--- config.mk ---
export PLATFORM = ihp-sg13g2
export DESIGN_NAME = matrix_op_sequencer
export DESIGN_NICKNAME = d
export VERILOG_FILES = /design/src/rtl/matrix_op_sequencer.sv
export SDC_FILE = /design/constraint.sdc
export NUM_CORES = 2
export LEC_CHECK = 0
export ABC_AREA = 1
export BUFFER_PORTS_ARGS = -buffer_cell sg13g2_buf_2
export CORE_AREA = 20 20 524 527
export DETAILED_ROUTE_END_ITERATION = 6
export DIE_AREA = 0 0 544 547
export PLACE_DENSITY = 0.56
export SLEW_MARGIN = 30
export SYNTH_ARGS = -nofsm -noshare
export SYNTH_HDL_FRONTEND = slang
export SYNTH_SLANG_ARGS = --single-unit
--- constraint.sdc ---
create_clock -name clk -period 2.7 [get_ports clk]
set_clock_uncertainty 0.2 [all_clocks]
set_input_delay 0 -clock clk [delete_from_list [all_inputs] [get_ports clk]]
set_output_delay 0 -clock clk [all_outputs]
set_load 0.03 [all_outputs]
--- src/rtl/matrix_op_sequencer.sv ---
// -----------------------------------------------------------------------------
// matrix_op_sequencer
//
// Sequences one matrix instruction at a time against a single-port 256-bit RAM:
// read source A, optionally read source B, capture the datapath result, write
// it back to the destination word, then pulse done. Opcode 11 is rejected
// without touching the RAM and raises a sticky error flag.
//
// Ports
//   clk            single clock, all logic on the rising edge
//   reset          synchronous, active-high reset
//   instr_valid    requester presents an instruction
//   instr_ready    sequencer can accept an instruction (IDLE only)
//   opcode         00 sum, 01 subtract, 10 copy A, 11 illegal
//   addr_a/_b/_c   source A, source B and destination RAM words
//   mem_address    RAM address (0 when not accessing the RAM)
//   mem_wren       RAM write enable (WRITE state only)
//   mem_wdata      RAM write data, always the result register
//   mem_rdata      RAM read data, valid RD_LAT cycles after the address
//   matrix_a/_b    registered operands to the external sum/subtract datapath
//   alu_sum/_sub   combinational results from that datapath
//   busy           high in every state except IDLE
//   done           high for the single DONE cycle
//   error          set by an illegal instruction, cleared by the next legal one
//   leds           low byte of the last written result
// -----------------------------------------------------------------------------
module matrix_op_sequencer #(
    parameter int RD_LAT = 1    // RAM read latency in cycles, 1..3
) (
    input  logic         clk,
    input  logic         reset,
    input  logic         instr_valid,
    output logic         instr_ready,
    input  logic [1:0]   opcode,
    input  logic [7:0]   addr_a,
    input  logic [7:0]   addr_b,
    input  logic [7:0]   addr_c,
    output logic [7:0]   mem_address,
    output logic         mem_wren,
    output logic [255:0] mem_wdata,
    input  logic [255:0] mem_rdata,
    output logic [255:0] matrix_a,
    output logic [255:0] matrix_b,
    input  logic [255:0] alu_sum,
    input  logic [255:0] alu_sub,
    output logic         busy,
    output logic         done,
    output logic         error,
    output logic [7:0]   leds
);

    typedef enum logic [2:0] {
        IDLE  = 3'd0,
        RD_A  = 3'd1,
        RD_B  = 3'd2,
        EXEC  = 3'd3,
        WRITE = 3'd4,
        DONE  = 3'd5
    } state_t;

    localparam logic [1:0] OP_SUM     = 2'b00;
    localparam logic [1:0] OP_SUB     = 2'b01;
    localparam logic [1:0] OP_COPY    = 2'b10;
    localparam logic [1:0] OP_ILLEGAL = 2'b11;

    // Each read state holds its address for RD_LAT+1 cycles; the data for that
    // address is present on mem_rdata in the last of them.
    localparam logic [1:0] LAST_CNT = 2'(RD_LAT);

    state_t         state, state_next;
    logic [1:0]     rd_cnt;
    logic           rd_last;
    logic           accept;

    logic [1:0]     op_q;
    logic [7:0]     addr_a_q, addr_b_q, addr_c_q;
    logic [255:0]   result;

    assign instr_ready = (state == IDLE) && !reset;
    assign accept      = instr_valid && instr_ready;
    assign rd_last     = (rd_cnt == LAST_CNT);
    assign mem_wdata   = result;

    // NOTE: sequential state uses non-blocking assignments so every register
    // samples the pre-edge values of the others, independent of block order.
    always_ff @(posedge clk) begin
        if (reset) begin
            state <= IDLE;
        end else begin
            state <= state_next;
        end
    end

    // NOTE: every output of this block gets a default first, so no path can
    // leave a signal unassigned and infer a latch.
    always_comb begin
        state_next  = state;
        mem_address = 8'd0;
        mem_wren    = 1'b0;
        busy        = 1'b1;
        done        = 1'b0;

        unique case (state)
            IDLE: begin
                busy = 1'b0;
                if (accept) begin
                    state_next = (opcode == OP_ILLEGAL) ? DONE : RD_A;
                end
            end
            RD_A: begin
                mem_address = addr_a_q;
                if (rd_last) begin
                    state_next = (op_q == OP_COPY) ? EXEC : RD_B;
                end
            end
            RD_B: begin
                mem_address = addr_b_q;
                if (rd_last) begin
                    state_next = EXEC;
                end
            end
            EXEC: begin
                state_next = WRITE;
            end
            WRITE: begin
                mem_address = addr_c_q;
                mem_wren    = 1'b1;
                state_next  = DONE;
            end
            DONE: begin
                done       = 1'b1;
                state_next = IDLE;
            end
            default: begin
                state_next = IDLE;
            end
        endcase
    end

    always_ff @(posedge clk) begin
        if (reset) begin
            rd_cnt   <= 2'd0;
            op_q     <= OP_SUM;
            addr_a_q <= 8'd0;
            addr_b_q <= 8'd0;
            addr_c_q <= 8'd0;
            matrix_a <= '0;
            matrix_b <= '0;
            result   <= '0;
            leds     <= 8'd0;
            error    <= 1'b0;
        end else begin
            unique case (state)
                IDLE: begin
                    rd_cnt <= 2'd0;
                    if (accept) begin
                        op_q     <= opcode;
                        addr_a_q <= addr_a;
                        addr_b_q <= addr_b;
                        addr_c_q <= addr_c;
                        // Sticky until the next accept decides it again.
                        error    <= (opcode == OP_ILLEGAL);
                    end
                end
                RD_A: begin
                    if (rd_last) begin
                        rd_cnt   <= 2'd0;
                        matrix_a <= mem_rdata;
                    end else begin
                        rd_cnt <= rd_cnt + 2'd1;
                    end
                end
                RD_B: begin
                    if (rd_last) begin
                        rd_cnt   <= 2'd0;
                        matrix_b <= mem_rdata;
                    end else begin
                        rd_cnt <= rd_cnt + 2'd1;
                    end
                end
                EXEC: begin
                    unique case (op_q)
                        OP_SUM:  result <= alu_sum;
                        OP_SUB:  result <= alu_sub;
                        default: result <= matrix_a;
                    endcase
                end
                WRITE: begin
                    leds <= result[7:0];
                end
                default: begin
                    rd_cnt <= 2'd0;
                end
            endcase
        end
    end

endmodule

==> results.ini <==
[hold_path]
hold_path.class=input pin to flip-flop

[job]
cap_violations=0

[grt]
antenna_found_initial=11
grt_pass1_vias=47600
grt_pass1_wl_um=434000
grt_max_degree=17
grt.total_usage_pct=13.4
overflow=0

[critical_path]
worst-path-buf-inv=7
crit_arrival_ns=2.50
max_stage_delay_ns=0.38
crit_top_cell=buf_1
critical_path_class=flip-flop to flip-flop
critPathCaptureType=flip-flop
cpMaxStageDelayCell=dlygate4sd3_1
path_delay_family=buffers and inverters
path_cells=inv_8, nor2_2, nand2_2, buf_4, buf_1, buf_1, buf_1, buf_1, nor2_1, a21oi_1, dlygate4sd3_1
critical_path.startpoint_type=flip-flop
cp.required_ns=2.76
crit_fanout=8

[finish]
layout-drive-gt1-share_pct=21.6
nFillCells=14300
area_delta_synth_final_pct=69.1
final_common_cell=buf_2
final_area_um2=123000
final_cell_mix=buf_2 (1,620), dlygate4sd3_1 (1,518), a21oi_1 (960)
fin_nets=9493

[sta]
drv_fanout=1
fin_tns_setup_ns=0
setup_viol=0
tightest_slew_ns=0.511
relSlewSlack_pct=79.6
rsz0062_at_grt=false
drv_slew=0
fin_crit_sh_pct=90.4
hold_viol=0
fin_crit_ns=2.44
fmax_mhz=410

[placed_design]
dpl-instance-area_um2=92100
io_buffer_count=1585
dp_hpwl_um=258000
place.gp.congestion=0.692

[clock_tree]
clkSinkCount=808
clk_pin_slew_ns=0.03
clk_latency_ns=0.39
clock_path_buffers=3
cts-resized-gates=0
htreeDepth=4
cts_root_buf=buf_16
cts_setup_buffers=0
cts_tree=done
cts-buffers-inserted=119

[yosys]
synthCells=4435
seq_area_frac_synth_pct=54.5
yosysTopAreaCell=dfrbpq_1
netlist_area_um2=72600
avgSynthCellArea_um2=16.4
yosysUniqueCellTypes=23
synth_top_area_share_pct=54.5
ys_top_cells_by_area=dfrbpq_1 (55%), a21oi_1 (12%), o21ai_1 (10%)
synth_seq_cells=808
ys_warn_count=1

[floorplan]
die_h_um=547
ios=1586
initial_core_util_pct=28.7
taps=0
rows=133
dieArea_um2=298000
core_um2=253000
die-width_um=544

[detailed_routing]
wl_metal3_um=165000
finalWirelength_um=329000
antenna_left=0
routedWlPerCell_um=37.8
vias=48400
wl_metal2_um=144000
wl_metal4_um=18600
drc_errors=0
first_pass_iters=5
drt_iter0_markers=4075
viasPerCell=5.56

[power_and_ir_drop]
p_leak_nw=9280
ir_drop_mv=6.59
p_per_area_nw_per_um2=317
power.total_mw=39.0

[outcome]
violations=fanout limit
outcome=complete, but fails checks

-- report_power, final --
| group | total (mW) | switching, mW | internal, mW |
|---|---|---|---|
| logic | 8.89 | 5.19 | 3.71 |
| registers | 19.2 | 0.924 | 18.3 |
| clock network | 10.9 | 3.91 | 6.99 |
| total | 39.0 | 10.0 | 28.9 |
-- worst paths after layout --
kind,end,cells after the start,slack [ns],startpoint
min,mem_wdata[5]$_SDFFE_PP0P_,5,0.08,alu_sum[5]
min reg2reg,matrix_b[113]$_SDFFE_PP0P_,2,0.08,matrix_b[113]$_SDFFE_PP0P_
max reg2reg,mem_wdata[37]$_SDFFE_PP0P_,11,0.26,state[1]$_SDFFE_PP0P_
max,mem_wdata[37]$_SDFFE_PP0P_,11,0.26,state[1]$_SDFFE_PP0P_
-- tightest hold or removal path, cell delays in order --
cell and delay (ns):
buf_2 0.06, nor2b_1 0.07, nor2_1 0.06, a21oi_1 0.06
dlygate4sd3_1 0.36
-- area by class of cell --
cell class,count,area [µm²],share of cell area [%]
antenna,1,5.44,0.00443
clock buffer,130,5900,4.80
clock inverter,2,12.7,0.0103
inverter,559,3080,2.51
multi-input combinational,2703,24400,19.9
sequential,808,39600,32.2
tie,808,5860,4.77
timing repair buffer,3697,43900,35.8
-- timing repair --
| item | in CTS | in global routing |
|---|---|---|
| setup endpoints to repair | 0 | 0 |
| hold buffers | 1439 | 79 |
| endpoints found under the hold margin | 800 | 80 |
-- per-layer routing --
metal	up-vias	part of all wire [%]	track usage (%)
Metal5	-	0.23	0.0395
Metal4	91	5.6	0.752
Metal3	2373	50	24.4
Metal2	22900	44	28.6
Metal1	23000	-	-
-- cells in the mapped netlist --
cell type / n
buf_16: 13
buf_1: 85
a21oi_1: 960
nor2_1: 261
tiehi: 1
buf_2: 79
o21ai_1: 805
nand2_2: 3
inv_8: 1
nor2b_1: 512
nor2_2: 4
nand2_1: 39
nor3_2: 2
nand4_1: 1
a21oi_2: 80
inv_2: 3
nand3_1: 34
dfrbpq_1: 808
buf_4: 91
inv_1: 552
inv_4: 3
buf_8: 96
nor3_1: 2
-- cells by family after synthesis --
logic type             synth area share (%)
buffers and inverters                  11.8
other                               0.00999
AO/OA/AOI/OAI                          23.6
AND/OR/NAND/NOR                        10.0
flip-flops                             54.5
-- sequential cells by signal (all words and copies together) (netlist names) --
| signal | cells |
|---|---|
| matrix_a | 256 |
| op_q | 2 |
| leds | 8 |
| matrix_b | 256 |
| addr_a_q | 8 |
| addr_c_q | 8 |
| mem_wdata | 256 |
| error | 1 |
| addr_b_q | 8 |
| state | 3 |
| rd_cnt | 2 |
-- stage by stage --
step                      hold slack, ns  worst slack, ns  utilization, %  std cells
after detailed placement         -0.0175            0.612            36.4       7057
final                             0.0760            0.260            48.5       8708
after CTS                        -0.0698            0.295            48.0       8628
after global routing           -0.000635           0.0634            48.5       8708
after floorplan                  -0.0896             1.41               -       5242
after global placement           -0.0208            0.711            36.4       7056
Power figures use the tool's default switching activity.
